$ cat src/rtl/seg_pkg.sv
// Shared types and constants for the serial 7-segment display driver.
package seg_pkg;

  // Transfer sequencer states
  typedef enum logic [1:0] {
    IDLE  = 2'd0,
    SHIFT = 2'd1,
    LATCH = 2'd2
  } seg_state_e;

  // Width of one snapshot: four digits of eight segment bits each
  localparam int FRAME_W = 32;

  // Byte sent for a disabled digit: every segment and the point dark
  localparam logic [7:0] SEG_BLANK = 8'hFF;

  // Active-low segment patterns, bit order {dp,g,f,e,d,c,b,a}, dp dark
  localparam logic [7:0] HEX_SEG [16] = '{
    8'hC0, 8'hF9, 8'hA4, 8'hB0, 8'h99, 8'h92, 8'h82, 8'hF8,
    8'h80, 8'h90, 8'h88, 8'h83, 8'hC6, 8'hA1, 8'h86, 8'h8E
  };

endpackage

$ cat src/rtl/seg_p2s_driver_hex2seg7.sv
// One hex digit to an active-low segment byte with decimal point and blanking.
module hex2seg7
  import seg_pkg::*;
(
  input  logic [3:0] nibble_i,
  input  logic       dp_i,
  input  logic       en_i,
  output logic [7:0] seg_o
);

  logic [7:0] pattern;

  // Look up the glyph, light the point on request, and blank disabled digits
  always_comb begin
    pattern = HEX_SEG[nibble_i];
    seg_o   = SEG_BLANK;
    if (en_i) begin
      seg_o = {pattern[7] & ~dp_i, pattern[6:0]};
    end
  end

endmodule

$ cat src/rtl/seg_p2s_driver.sv
// Snapshots four decoded digits and shifts them MSB-first to an external
// shift-register display chain, then pulses the latch line.
module seg_p2s_driver
  import seg_pkg::*;
#(
  parameter int unsigned DIV = 2
) (
  input  logic        clk,
  input  logic        rst,
  input  logic [15:0] num,
  input  logic [3:0]  point,
  input  logic [3:0]  le,
  input  logic        start,
  output logic        seg_clk,
  output logic        seg_dout,
  output logic        seg_latch,
  output logic        busy,
  output logic        done
);

  localparam logic [7:0] DIV_LAST = 8'(DIV - 1);

  logic [FRAME_W-1:0] frame_d;
  logic [FRAME_W-1:0] frame_q;
  seg_state_e         state_q;
  logic [7:0]         div_cnt_q;
  logic [4:0]         bit_cnt_q;
  logic               seg_clk_q;
  logic               seg_latch_q;
  logic               busy_q;
  logic               done_q;

  // Four decoders build the frame that is captured on an accepted start
  for (genvar i = 0; i < 4; i++) begin : g_digit
    hex2seg7 u_hex2seg7 (
      .nibble_i (num[4*i +: 4]),
      .dp_i     (point[i]),
      .en_i     (le[i]),
      .seg_o    (frame_d[8*i +: 8])
    );
  end

  // Transfer sequencer: divide the clock, shift on falling seg_clk, then latch
  always_ff @(posedge clk) begin
    if (rst) begin
      state_q     <= IDLE;
      frame_q     <= '0;
      div_cnt_q   <= '0;
      bit_cnt_q   <= '0;
      seg_clk_q   <= 1'b0;
      seg_latch_q <= 1'b0;
      busy_q      <= 1'b0;
      done_q      <= 1'b0;
    end else begin
      done_q <= 1'b0;
      case (state_q)
        IDLE: begin
          if (start) begin
            frame_q   <= frame_d;
            seg_clk_q <= 1'b0;
            div_cnt_q <= '0;
            bit_cnt_q <= '0;
            busy_q    <= 1'b1;
            state_q   <= SHIFT;
          end
        end
        SHIFT: begin
          if (div_cnt_q == DIV_LAST) begin
            div_cnt_q <= '0;
            if (!seg_clk_q) begin
              seg_clk_q <= 1'b1;
            end else begin
              seg_clk_q <= 1'b0;
              if (bit_cnt_q == 5'd31) begin
                seg_latch_q <= 1'b1;
                state_q     <= LATCH;
              end else begin
                bit_cnt_q <= bit_cnt_q + 5'd1;
                frame_q   <= frame_q << 1;
              end
            end
          end else begin
            div_cnt_q <= div_cnt_q + 8'd1;
          end
        end
        LATCH: begin
          if (div_cnt_q == DIV_LAST) begin
            div_cnt_q   <= '0;
            seg_latch_q <= 1'b0;
            busy_q      <= 1'b0;
            done_q      <= 1'b1;
            state_q     <= IDLE;
          end else begin
            div_cnt_q <= div_cnt_q + 8'd1;
          end
        end
        default: state_q <= IDLE;
      endcase
    end
  end

  // The data line is the head of the frame; it only moves on falling seg_clk
  assign seg_dout  = frame_q[FRAME_W-1];
  assign seg_clk   = seg_clk_q;
  assign seg_latch = seg_latch_q;
  assign busy      = busy_q;
  assign done      = done_q;

endmodule

$ cat config.mk
export PLATFORM = ihp-sg13g2
export DESIGN_NAME = seg_p2s_driver
export DESIGN_NICKNAME = d
export VERILOG_FILES = /design/src/rtl/seg_pkg.sv /design/src/rtl/seg_p2s_driver_hex2seg7.sv /design/src/rtl/seg_p2s_driver.sv
export SDC_FILE = /design/constraint.sdc
export NUM_CORES = 1
export LEC_CHECK = 0
export ABC_AREA = 1
export CORE_ASPECT_RATIO = 1.5
export CORE_UTILIZATION = 35
export DETAILED_ROUTE_END_ITERATION = 7
export DONT_BUFFER_PORTS = 1
export GPL_TIMING_DRIVEN = 0
export PLACE_DENSITY_LB_ADDON = 0.1
export SYNTH_ARGS = -nofsm -noshare
export SYNTH_HDL_FRONTEND = slang
export SYNTH_HIERARCHICAL = 1
export SYNTH_SLANG_ARGS = --single-unit
$ cat constraint.sdc
create_clock -name clk -period 1 [get_ports clk]
set_input_delay 0.15 -clock clk [delete_from_list [all_inputs] [get_ports clk]]
set_output_delay 0.15 -clock clk [all_outputs]
set_load 0.01 [all_outputs]
-- Word level (Yosys, flattened, before mapping)
Memory sizes are Yosys's and may differ from the RTL's.
Index checks and enable logic that the tools add are counted.
Widths: inputs -> output; s select.
- bits of input ports: 27
- output and inout bits: 5
- register bits after elaboration: 51
- logic and storage cells: 97
- memories: 4
- ROM bits: 512
- memories (name ; depth ; bits a word ; rd ports ; clocked after memory_dff ; wr ports ; RTL line ; text):
    (no name shown) ; 16 ; 8 ; 1 ; 0 ; 0 ; seg_p2s_driver_hex2seg7.sv:15 ; pattern = HEX_SEG[nibble_i];
    (no name shown) ; 16 ; 8 ; 1 ; 0 ; 0 ; seg_p2s_driver_hex2seg7.sv:15 ;
    (no name shown) ; 16 ; 8 ; 1 ; 0 ; 0 ; seg_p2s_driver_hex2seg7.sv:15 ;
    (no name shown) ; 16 ; 8 ; 1 ; 0 ; 0 ; seg_p2s_driver_hex2seg7.sv:15 ;
- magnitude comparators: 4
- add/subtract/negate cells: 2
- reduce and logical (&&, ||, !) cells: 13
- multiplexer cells: 43
- equality and inequality tests: 10
- bitwise operators: 13
- operators with widths (operator ; number):
    $mux 32 ; 4
    $mux 8 ; 14
    $pmux 32 s2 ; 1
    $ge 5x5->1 const B ; 4
    $mux 5 ; 4
    $not 4->5 ; 4
    $pmux 8 s2 ; 1
    $reduce_and 5->1 ; 3
    $ne 2x2->1 const B ; 6
    $mux 2 ; 5
    $pmux 5 s2 ; 1
    $mux 1 ; 9
    $add 8x1->8 const B ; 1
    $eq 8x1->1 const B ; 1
    $reduce_bool 2->1 ; 4
    $pmux 1 s2 ; 3
    $pmux 2 s3 ; 1
    $reduce_and 3->1 ; 2
    $add 5x1->5 const B ; 1
    $eq 5x5->1 const B ; 1
    $not 1->1 ; 5
    $and 1x1->1 ; 4
    $reduce_or 2->1 ; 2
    $eq 2x1->1 const B ; 1
    other kinds (3) ; 3

-- Logic depth before layout (Yosys ltp)
Gate-level depths: netlist of run 1.
- depth after elaboration: 8
- depth in mapped cells: 12
- gate-level depth less buffers: 11

-- Hierarchy
Netlist of run 1, hierarchy kept.
- modules (own cells, without submodules) (module ; area an instance (um^2) ; cells each ; seq. area each (um^2) ; instances):
    seg_p2s_driver ; 5793.3 ; 392 ; 2498.4 ; 1
    hex2seg7 (g_digit[0].u_hex2seg7 ...) ; 424.6 ; 45 ; 0.0 ; 3
    hex2seg7 (g_digit[1].u_hex2seg7) ; 362.9 ; 43 ; 0.0 ; 1

-- Least setup slack after synthesis of run 1
Ideal clock, no wire load.
- path kind: reg-to-reg
- start point: register bit_cnt_q[0]
- end point: register frame_q[19]
- setup slack: -68 ps
- library setup time: 118 ps
- clock period less this slack: 1068 ps
- cell stages (with the launch flop): 11
- buffers on the path: 2
- data arrival time: 950 ps
- required time: 882 ps
- cells stage by stage: dfrbpq_1 nand2_2 nor2b_2 nand3_1 a21oi_2 nor2_2 buf_8 buf_16 nand2_2 nand2_2 nor2_2
- word-level cells in the longest chain between the ends: 3
- RTL lines (element ; RTL line ; text):
    from (decl) ; seg_p2s_driver.sv:27 ; logic [4:0] bit_cnt_q;
    from (signal assigned) ; seg_p2s_driver.sv:78 ; bit_cnt_q <= bit_cnt_q + 5'd1;
    $eq 5x5->1 ; seg_p2s_driver.sv:74 ; if (bit_cnt_q == 5'd31) begin
    $ne 2x2->1 (no source line) ; n/a ;
    $reduce_and 5->1 (no source line) ; n/a ;
    to (signal assigned) ; seg_p2s_driver.sv:59 ; frame_q <= frame_d;
    to (signal assigned) ; seg_p2s_driver.sv:79 ; frame_q <= frame_q << 1;
    to (decl) ; seg_p2s_driver.sv:24 ; logic [FRAME_W-1:0] frame_q;
Every way passes these cells.
A chain may end at the register's enable or synchronous reset.

-- Final worst setup path of run 1
- start point: register state_q[0]
- end point: register frame_q[26]
- word-level cells in the longest chain between the ends: 3
- elaborated cells on any way between the ends: 9
- those cells by class: eq/ne (5); mux (1); reduce/logical (3)
- RTL lines (element ; RTL line ; text):
    from (decl) ; seg_p2s_driver.sv:25 ; seg_state_e state_q;
    from (signal assigned) ; seg_p2s_driver.sv:46 ; state_q <= IDLE;
    from (signal assigned) ; seg_p2s_driver.sv:64 ; state_q <= SHIFT;
    from (signal assigned) ; seg_p2s_driver.sv:76 ; state_q <= LATCH;
    $eq 2x1->1 / $logic_not 2->1 (equally long branches) ; seg_p2s_driver.sv:56 ; case (state_q)
    $ne 2x2->1 (no source line) / $reduce_bool 2->1 (equally long branches) ; n/a ;
    $reduce_and 5->1 (no source line) ; n/a ;
Several ways; a longest one is shown, not always the timed one.

==> results of run 1 <==
-- worst max-delay path: cells and delay by family (launching register included) --
kind / cells / cell delay, ns
AND/OR/NAND/NOR: 6 / 0.40
buffers and inverters: 6 / 0.46
flip-flops: 1 / 0.21
-- report_power, final --
group | internal, mW | switching, mW | total (mW)
sequential | 3.69 | 0.275 | 3.96
combinational | 2.43 | 2.13 | 4.55
clock | 0.701 | 0.562 | 1.26
total | 6.82 | 2.96 | 9.78
-- final cells by class --
cell class	instances	area share
plain buffers	22	0.0536
clock buffers	11	0.0251
clock inverters	5	0.00301
inverters	51	0.0375
multi-input cells	445	0.463
flip-flops and latches	51	0.279
tie cells	51	0.0409
repair buffers	66	0.0977
-- sequential cells by signal, indices dropped and copies added (netlist names) --
register   cells
div_cnt_q      8
done           1
seg_clk        1
frame_q       32
bit_cnt_q      5
state_q        2
seg_latch      1
busy           1
-- path summary, 6_finish.rpt --
check | depth (start not counted) | slack, ns | to
setup / recovery | 12 | -0.19 | frame_q[26]
hold / removal | 2 | 0.08 | div_cnt_q[0]
setup reg to reg | 12 | -0.19 | frame_q[26]
hold reg to reg | 2 | 0.31 | frame_q[15]
-- metal layers --
metal | GRT usage | vias to the layer above
Metal1 | - | 2034
Metal2 | 0.171 | 1646
Metal3 | 0.0776 | 91
Metal4 | 0.00139 | 2
Metal5 | 0 | -
-- cells in the mapped netlist, drive strengths merged, types with 4 or more instances --
library cell  number  area [sq um]
nand2            155          1400
nor2             121          1110
a21oi             54           517
dfrbpq            51          2500
inv               51           325
nor2b             43           397
nand3             26           236
buf               22           481
o21ai             20           181
nand2b             9          87.1
nor3               7          70.8
a21o               4          50.8
-- timing repair --
action,4_1_cts,5_1_grt
setup buffers,39,12
gates resized for setup,65,19
pin swaps,17,8
setup endpoints to repair,47,49
-- per-stage QoR --
stage	setup TNS, ns	total power [mW]	hold slack (ns)
after global placement	-8.36	7.16	0.274
after global routing	-11.09	10.4	0.0761
after detailed placement	-28.65	7.35	0.275
final	-6.82	9.78	0.0841
after CTS	-6.64	9.60	0.0711
after floorplan	-1.64	6.61	0.267
-- cell families after synthesis --
group | after synthesis | synth area share
compound gates | 82 | 0.108
buf+inv | 73 | 0.108
flops | 51 | 0.336
other cells | 1 | 0.000977
simple gates | 363 | 0.447
==> results.cfg, run 1 <==
[status]
status = finished, violations left
violations = setup timing

[route]
drc_errors = 0
dr.first_iter.drc_count = 183
wl_per_cell_um = 20.0
drt.antenna.violating_nets = 0
vias_per_cell = 5.37
top_layer_used = Metal5
wl_metal3_mm = 5.11
dr.pass1.iters = 4
drt-total-wl_mm = 14.1
vias = 3773
route.metal4.wl_um = 400
metal2_length_mm = 8.54

[floorplanning]
placement_rows = 46
die_area_sq_um = 32900
dieWidth_um = 154
coreArea_sq_um = 20600
start_util = 0.360
nWellTaps = 0
io-pin-count = 32
dieHeight_um = 213

[timing]
slew_viol_final = 0
slew_headroom = 0.896
fin_crit_sh = 1.19
skew_ns = 0.00337
postLayoutSetupSlackWorst_ns = -0.193
drv_fanout = 0
setup_viol = 47
layout_min_cycle_time_ns = 1.19
tightest_slew_ns = 0.260
fmax_mhz = 838
hold_violations = 0
rsz0062_at_grt = yes

[synth]
seq_area_frac_synth = 0.336
synthesis.area_sq_um = 7430
synth-seq-cells = 51
synth_cell_types = 29
ys.flop_type = dfrbpq_1
synth_cells = 570
synth_warnings = 7
avgSynthCellArea_sq_um = 13.0

[placement]
dpl_worst_slack_ns = -0.877
dpl.cell_count = 642
gp_congestion = 0.468
port_buffers = 0
place_hpwl_mm = 10.5
placed_area_sq_um = 7970

[clock_tree]
root_buffer = buf_8
hold_buffers = 0
cts.sinks = 51
ctsHtreeMaxLevel = 3
clk_latency_ns = 0.18
cts_buffers = 9
path_clk_slew_ns = 0.03
tritoncts = done
cts.path.max_buffers = 2

[critical_path]
cpPeakStageDelay_ns = 0.21
crit_chain = inv_4, nor2_2, buf_1, nand2_2, nand3_1, nor2_2, buf_8, buf_16, buf_8, buf_16, nor2_1, nor2_2
r2r_start = state_q[0]
cp_data_required_time_ns = 1.07
start_kind = register
cp_common_cell = nor2_2
critPathLaunch = state_q[0]
slowest_stage = dfrbpq_2
critical_path.max_fanout = 8
cp.arrival_ns = 1.26
endpoint_kind = register
critPathKind = reg2reg

[job]
drv_cap = 0

[cells_and_area]
instances_no_fill = 702
area_growth_pct = 21.7
final_common_cell = nand2_2
mostFrequentLayoutCells = 83 x nand2_2, 72 x nand2_1, 69 x nor2_2
final_util = 0.439
layout-drive-gt1-share = 0.355
insertedDiodeCount = 0
multiInputGateArea_sq_um = 4190
fin_nets = 724
fill_cells = 1328
postLayoutCellArea_sq_um = 9040
seqCellArea_sq_um = 2520

[grt]
grt_max_degree = 9
grt-ovfl-total = 0
antenna_found_initial = 0
grt_pass1_vias = 3723
track_usage = 0.0596
grt_pass1_wl_mm = 22.7

[worst_hold_path]
hp-class = in2reg
min_from = rst

[pwr]
power.density_nw_per_um2 = 1080
peakVddDrop_mv = 21.6
leakage_nw = 772
No activity file was read; power rests on OpenSTA's default activity.
==> inputs of run 2 (changes only) <==
- GPL_TIMING_DRIVEN: 0 -> not set
- SYNTH_HIERARCHICAL: 1 -> not set
- TNS_END_PERCENT: not set -> 10
==> run 2 against run 1 <==
  * The flow still finishes with violations (setup timing)
  * Synthesized cell count fell by 10%
  * Clock power about the same
  * Largest cell class unchanged
  * Total power down 46%
  * Sequential power shrank 23%
  * Cell count decreased by 9.3%
  * Die area decreased by 7.1%
  * Non-clock buffer count is 5 lower
  * Combinational power is 77% lower
  * Clock skew is 0.00090 ns lower
  * First-iteration DRC count down 32%
==> results.cfg, run 2 <==
[floorplanning]
die_area_sq_um = 30500
dieWidth_um = 149
nWellTaps = 0
coreArea_sq_um = 18800
placement_rows = 44
io-pin-count = 32
dieHeight_um = 205
start_util = 0.360

[placement]
port_buffers = 0
dpl.cell_count = 616
place_hpwl_mm = 9.62
gp_congestion = 0.465
dpl_worst_slack_ns = -0.190
placed_area_sq_um = 7450

[cells_and_area]
fin_nets = 659
reg.largest.list = frame_q: 32 flops, div_cnt_q: 8 flops, bit_cnt_q: 5 flops
largest_reg_flops = 32
insertedDiodeCount = 0
postLayoutCellArea_sq_um = 8010
final_common_cell = nand2_1
area_growth_pct = 18.2
instances_no_fill = 637
final_util = 0.425
fill_cells = 1262
mostFrequentLayoutCells = 72 x nand2_1, 63 x inv_1, 61 x nor2_1
layout-drive-gt1-share = 0.259
top_register = frame_q

[critical_path]
cp_common_cell = nor2_2
worst-path-buf-inv = 4
endpoint_kind = register
cp_data_required_time_ns = 1.06
slowest_stage = dfrbpq_2
start_kind = register
cp.arrival_ns = 1.11
cpPeakStageDelay_ns = 0.20
critPathKind = reg2reg
critical_path.max_fanout = 8
crit_chain = buf_1, nor2_2, nand2_2, inv_2, a21oi_2, nor2_2, buf_2, buf_8, nor2_1, nor3_2
path_delay_family = simple AND/OR/NAND/NOR gates

[synth]
synth_cells = 513
yosysMostFrequentCell = nand2_1
seq_area_frac_synth = 0.369
synth_cell_types = 26
synthesis.area_sq_um = 6780
synth_top_area_cell = dfrbpq_1
ys.flop_type = dfrbpq_1
synth.area.top_cells = dfrbpq_1 37%, nand2_1 8.7%, nor2_1 7.0%
avgSynthCellArea_sq_um = 13.2
synth-seq-cells = 51
synth_warnings = 1
yosysTopAreaCellShare = 0.369
synth_common_cells = 81 x nand2_1, 65 x nor2_1, 59 x inv_1

[grt]
grt_pass1_vias = 3389
grt-ovfl-total = 0
grt_max_degree = 30
antenna_found_initial = 0
grt_pass1_wl_mm = 20.0
track_usage = 0.0571

[pwr]
power.density_nw_per_um2 = 664
peakVddDrop_mv = 14.2
leakage_nw = 698

[route]
dr.pass1.iters = 4
wl_per_cell_um = 19.0
drt-total-wl_mm = 12.1
drc_errors = 0
dr.first_iter.drc_count = 125
vias_per_cell = 5.14
vias = 3276
route.metal4.wl_um = 108
wl_metal3_mm = 4.79
drt.antenna.violating_nets = 0
metal2_length_mm = 7.20

[timing]
slew_viol_final = 0
rsz0062_at_grt = yes
layout_min_cycle_time_ns = 1.06
skew_ns = 0.00246
setup_viol = 34
tightest_slew_ns = 0.269
postLayoutSetupSlackWorst_ns = -0.0567
holdWs_ns = 0.0213
hold_violations = 0
slew_headroom = 0.893
drv_fanout = 0
fmax_mhz = 946
fin_crit_sh = 1.06

[clock_tree]
ctsHtreeMaxLevel = 3
cts_buffers = 9
cts.path.max_buffers = 2
root_buffer = buf_8
hold_buffers = 0
tritoncts = done
cts.sinks = 51
path_clk_slew_ns = 0.03
clk_latency_ns = 0.18

[status]
violations = setup timing
status = finished, violations left

[worst_hold_path]
hp-class = in2reg

[job]
drv_cap = 0
-- run 2: worst register-to-register path, stage delays in order (launching register included) --
cell      delay (ns)
dfrbpq_2        0.20
buf_1           0.08
nor2_2          0.07
nand2_2         0.06
inv_2           0.04
a21oi_2         0.03
nor2_2          0.12
buf_2           0.13
buf_8           0.09
nor2_1          0.04
nor3_2          0.08
-- run 2: worst paths after layout --
kind	start	endpoint	slack, ns	depth (start not counted)
hold / removal	rst	busy	0.02	1
hold reg to reg	frame_q[0]	frame_q[0]	0.29	2
setup reg to reg	state_q[0]	frame_q[5]	-0.06	10
setup / recovery	state_q[0]	frame_q[5]	-0.06	10
-- run 2: kinds of logic (layout without fill, tap and decap cells) --
logic type | count (synthesis) | in the layout | synth area share
AND/OR/NAND/NOR | 308 | 308 | 0.417
buffers and inverters | 87 | 161 | 0.118
AO/OA/AOI/OAI | 66 | 66 | 0.0950
flip-flops | 51 | 51 | 0.369
other | 1 | 51 | 0.00107
-- run 2: repair_timing --
item / 4_1_cts / 5_1_grt
cloned: 0 / 0
pin swaps: 4 / 7
resized for setup: 19 / 30
setup endpoints to repair: 48 / 47
setup buffers: 2 / 3
endpoints found under the hold margin: 0 / 0
-- run 2: where the power goes --
| group | switching (mW) | internal, mW |
|---|---|---|
| clock | 0.538 | 0.700 |
| sequential | 0.0554 | 2.98 |
| combinational | 0.542 | 0.502 |
| total | 1.14 | 4.18 |
-- run 2: metrics by stage --
stage                     setup TNS, ns  power, mW
after floorplan                       0       3.85
after global routing              -5.16       5.57
after detailed placement          -6.36       4.01
after CTS                         -2.23       5.30
after global placement            -7.08       4.00
final                             -1.27       5.32
-- run 2: metal layers --
metal | GRT usage | part of all wire
Metal2 | 0.150 | 0.59
Metal3 | 0.0848 | 0.40
Metal4 | 0 | 0.0089
Metal5 | 0 | 0
-- run 2: area by class of cell --
class	count	area (sq um)	share of cell area
Inverter	62	359	0.0448
Multi-Input combinational cell	374	3550	0.443
Sequential cell	51	2510	0.313
Clock inverter	5	27.2	0.00340
Clock buffer	11	227	0.0283
Tie cell	51	370	0.0462
Timing Repair Buffer	83	967	0.121
==> inputs of run 3 (changes only) <==
- SETUP_SLACK_MARGIN: not set -> 0.05
==> run 3 against run 2 <==
  * The flow still finishes with violations (setup timing)
  * Register-to-register slack hardly changed
  * Sequential cell count stayed put
  * Via count is 0.55% lower
  * Sequential share of layout area is 0.051 points higher
  * Clock-buffer cell count stayed put
  * Core utilization hardly changed
  * First-iteration DRC count is 18% higher
  * Final area hardly changed
  * Non-clock buffer count is 2 higher
  * Die area stayed put
  * Total power is 0.13% higher
  * Critical path type unchanged
  * Critical endpoint is now frame_q[7]
  * Largest power group unchanged
==> results.cfg, run 3 (synthesis results as in run 2) <==
[critical_path]
critPathKind = reg2reg
endpoint_kind = register
r2r_slack_ns = -0.06
cp-endpoint = frame_q[7]
critical_path.max_fanout = 7
critPathLaunch = state_q[0]
cp.arrival_ns = 1.12
r2r_start = state_q[0]
r2r.worst_path.cells = 9
regToRegEndpoint = frame_q[7]
start_kind = register
cp_data_required_time_ns = 1.06

[cells_and_area]
reg.largest.list = frame_q: 32 flops, div_cnt_q: 8 flops, bit_cnt_q: 5 flops
fin_nets = 661
insertedDiodeCount = 0
final_util = 0.425
multiInputGateArea_sq_um = 3560
mostFrequentLayoutCells = 72 x nand2_1, 61 x inv_1, 59 x nor2_1
instances_no_fill = 639
final_common_cell = nand2_1
fill_cells = 1234
area_growth_pct = 18.1
layout-drive-gt1-share = 0.268
seqCellArea_sq_um = 2510
top_register = frame_q
largest_reg_flops = 32

[pwr]
power.density_nw_per_um2 = 666
p_comb_frac = 0.194
power.share.switching = 0.217
leakage_nw = 708
p_sw_mw = 1.16
power.internal_mw = 4.17
peakVddDrop_mv = 18.9
pwr-share-clk = 0.235
seqPwrFrac = 0.570

[floorplanning]
io-pin-count = 32
start_util = 0.360
dieWidth_um = 149
nWellTaps = 0
placement_rows = 44
coreArea_sq_um = 18800
die_area_sq_um = 30500
dieHeight_um = 205

[clock_tree]
clk_latency_ns = 0.18
cts_buffers = 9
path_clk_slew_ns = 0.03
cts.sinks = 51
tritoncts = done
cts.path.max_buffers = 2
ctsHtreeMaxLevel = 3
root_buffer = buf_8
hold_buffers = 0

[placement]
place_hpwl_mm = 9.46
port_buffers = 0
gp_congestion = 0.471
dpl.cell_count = 614
dpl_worst_slack_ns = -0.0841

[timing]
hold_violations = 0
fin_crit_sh = 1.06
drv_fanout = 0
postLayoutSetupSlackWorst_ns = -0.0633
fmax_mhz = 940
rsz0062_at_grt = yes
layout_min_cycle_time_ns = 1.06
slew_headroom = 0.929
slew_viol_final = 0
setup_viol = 41
skew_ns = 0.00239
tightest_slew_ns = 0.179

[grt]
antenna_found_initial = 0
grt_max_degree = 30
track_usage = 0.0562
grt_pass1_wl_mm = 19.6
grt-ovfl-total = 0
grt_pass1_vias = 3306

[route]
dr.pass1.iters = 4
wl_metal3_mm = 5.02
vias_per_cell = 5.10
drc_errors = 0
drt.antenna.violating_nets = 0
drt-total-wl_mm = 12.2
vias = 3258
dr.first_iter.drc_count = 147
metal2_length_mm = 7.11
route.metal4.wl_um = 91
top_layer_used = Metal4
wl_per_cell_um = 19.1

[status]
status = finished, violations left
violations = setup timing

[worst_hold_path]
hp-class = in2reg

[job]
drv_cap = 0
run 3: cell types whose count changed in the layout (fill, tap and decap cells not counted), moves of 2 or more:
| cell | before | now |
|---|---|---|
| nor2_2 | 39 | 41 |
| inv_2 | 2 | 4 |
| nor2_1 | 61 | 59 |
| buf_8 | 22 | 25 |
| inv_1 | 63 | 61 |
| buf_16 | 3 | 1 |
run 3: worst min-delay path by stage:
stage | from | endpoint | slack, ns | depth (start not counted)
3_5_place_dp | rst | frame_q[0] | 0.23 | 1
5_1_grt | rst | frame_q[0] | 0.04 | 1
3_3_place_gp | rst | frame_q[0] | 0.23 | 1
6_report | rst | frame_q[0] | 0.02 | 1
2_1_floorplan | bit_cnt_q[4] | bit_cnt_q[4] | 0.27 | 2
4_1_cts | rst | frame_q[0] | 0.03 | 1
run 3: what timing repair did:
item,in CTS,in global routing
resized for setup,10,35
setup buffers,4,7
pin swaps,9,14
setup endpoints to repair,49,50
run 3: layout make-up:
| cell class | instances | share of cell area |
|---|---|---|
| flip-flops and latches | 51 | 0.314 |
| tie cells | 51 | 0.0462 |
| clock inverters | 5 | 0.00340 |
| repair buffers | 85 | 0.119 |
| multi-input cells | 374 | 0.444 |
| inverters | 62 | 0.0453 |
| clock buffers | 11 | 0.0283 |
run 3: metal layers:
| layer | track usage | up-vias |
|---|---|---|
| Metal3 | 0.0844 | 19 |
| Metal5 | 0 | - |
| Metal4 | 0 | 0 |
| Metal1 | - | 1858 |
| Metal2 | 0.147 | 1381 |
run 3: stage by stage:
step | hold WS, ns | setup TNS [ns] | total power [mW] | instance area [sq um]
3_5_place_dp | 0.232 | -2.19 | 4.02 | 7470
5_1_grt | 0.0354 | -5.38 | 5.57 | 8010
2_1_floorplan | 0.272 | 0 | 3.86 | 7170
3_3_place_gp | 0.234 | -2.01 | 4.01 | 7470
6_report | 0.0218 | -1.66 | 5.33 | 8010
4_1_cts | 0.0304 | -2.00 | 5.33 | 7820
run 3: power groups by stage:
stage / combinational [mW] / sequential [mW] / clock [mW]
2_1_floorplan: 0.810 / 3.05 / 0
3_3_place_gp: 0.946 / 3.07 / 0
3_5_place_dp: 0.955 / 3.07 / 0
4_1_cts: 0.993 / 3.04 / 1.30
5_1_grt: 1.15 / 3.05 / 1.38
6_report: 1.04 / 3.04 / 1.25
run 3: worst max-delay path, cell delays in order (launching register included):
cell and delay, ns:
dfrbpq_2 0.20, inv_2 0.04, nor2_2 0.09, buf_2 0.11, a21oi_2 0.06, nor2_2 0.10, buf_4 0.15, buf_8 0.09
nor2_1 0.04, nor3_2 0.08
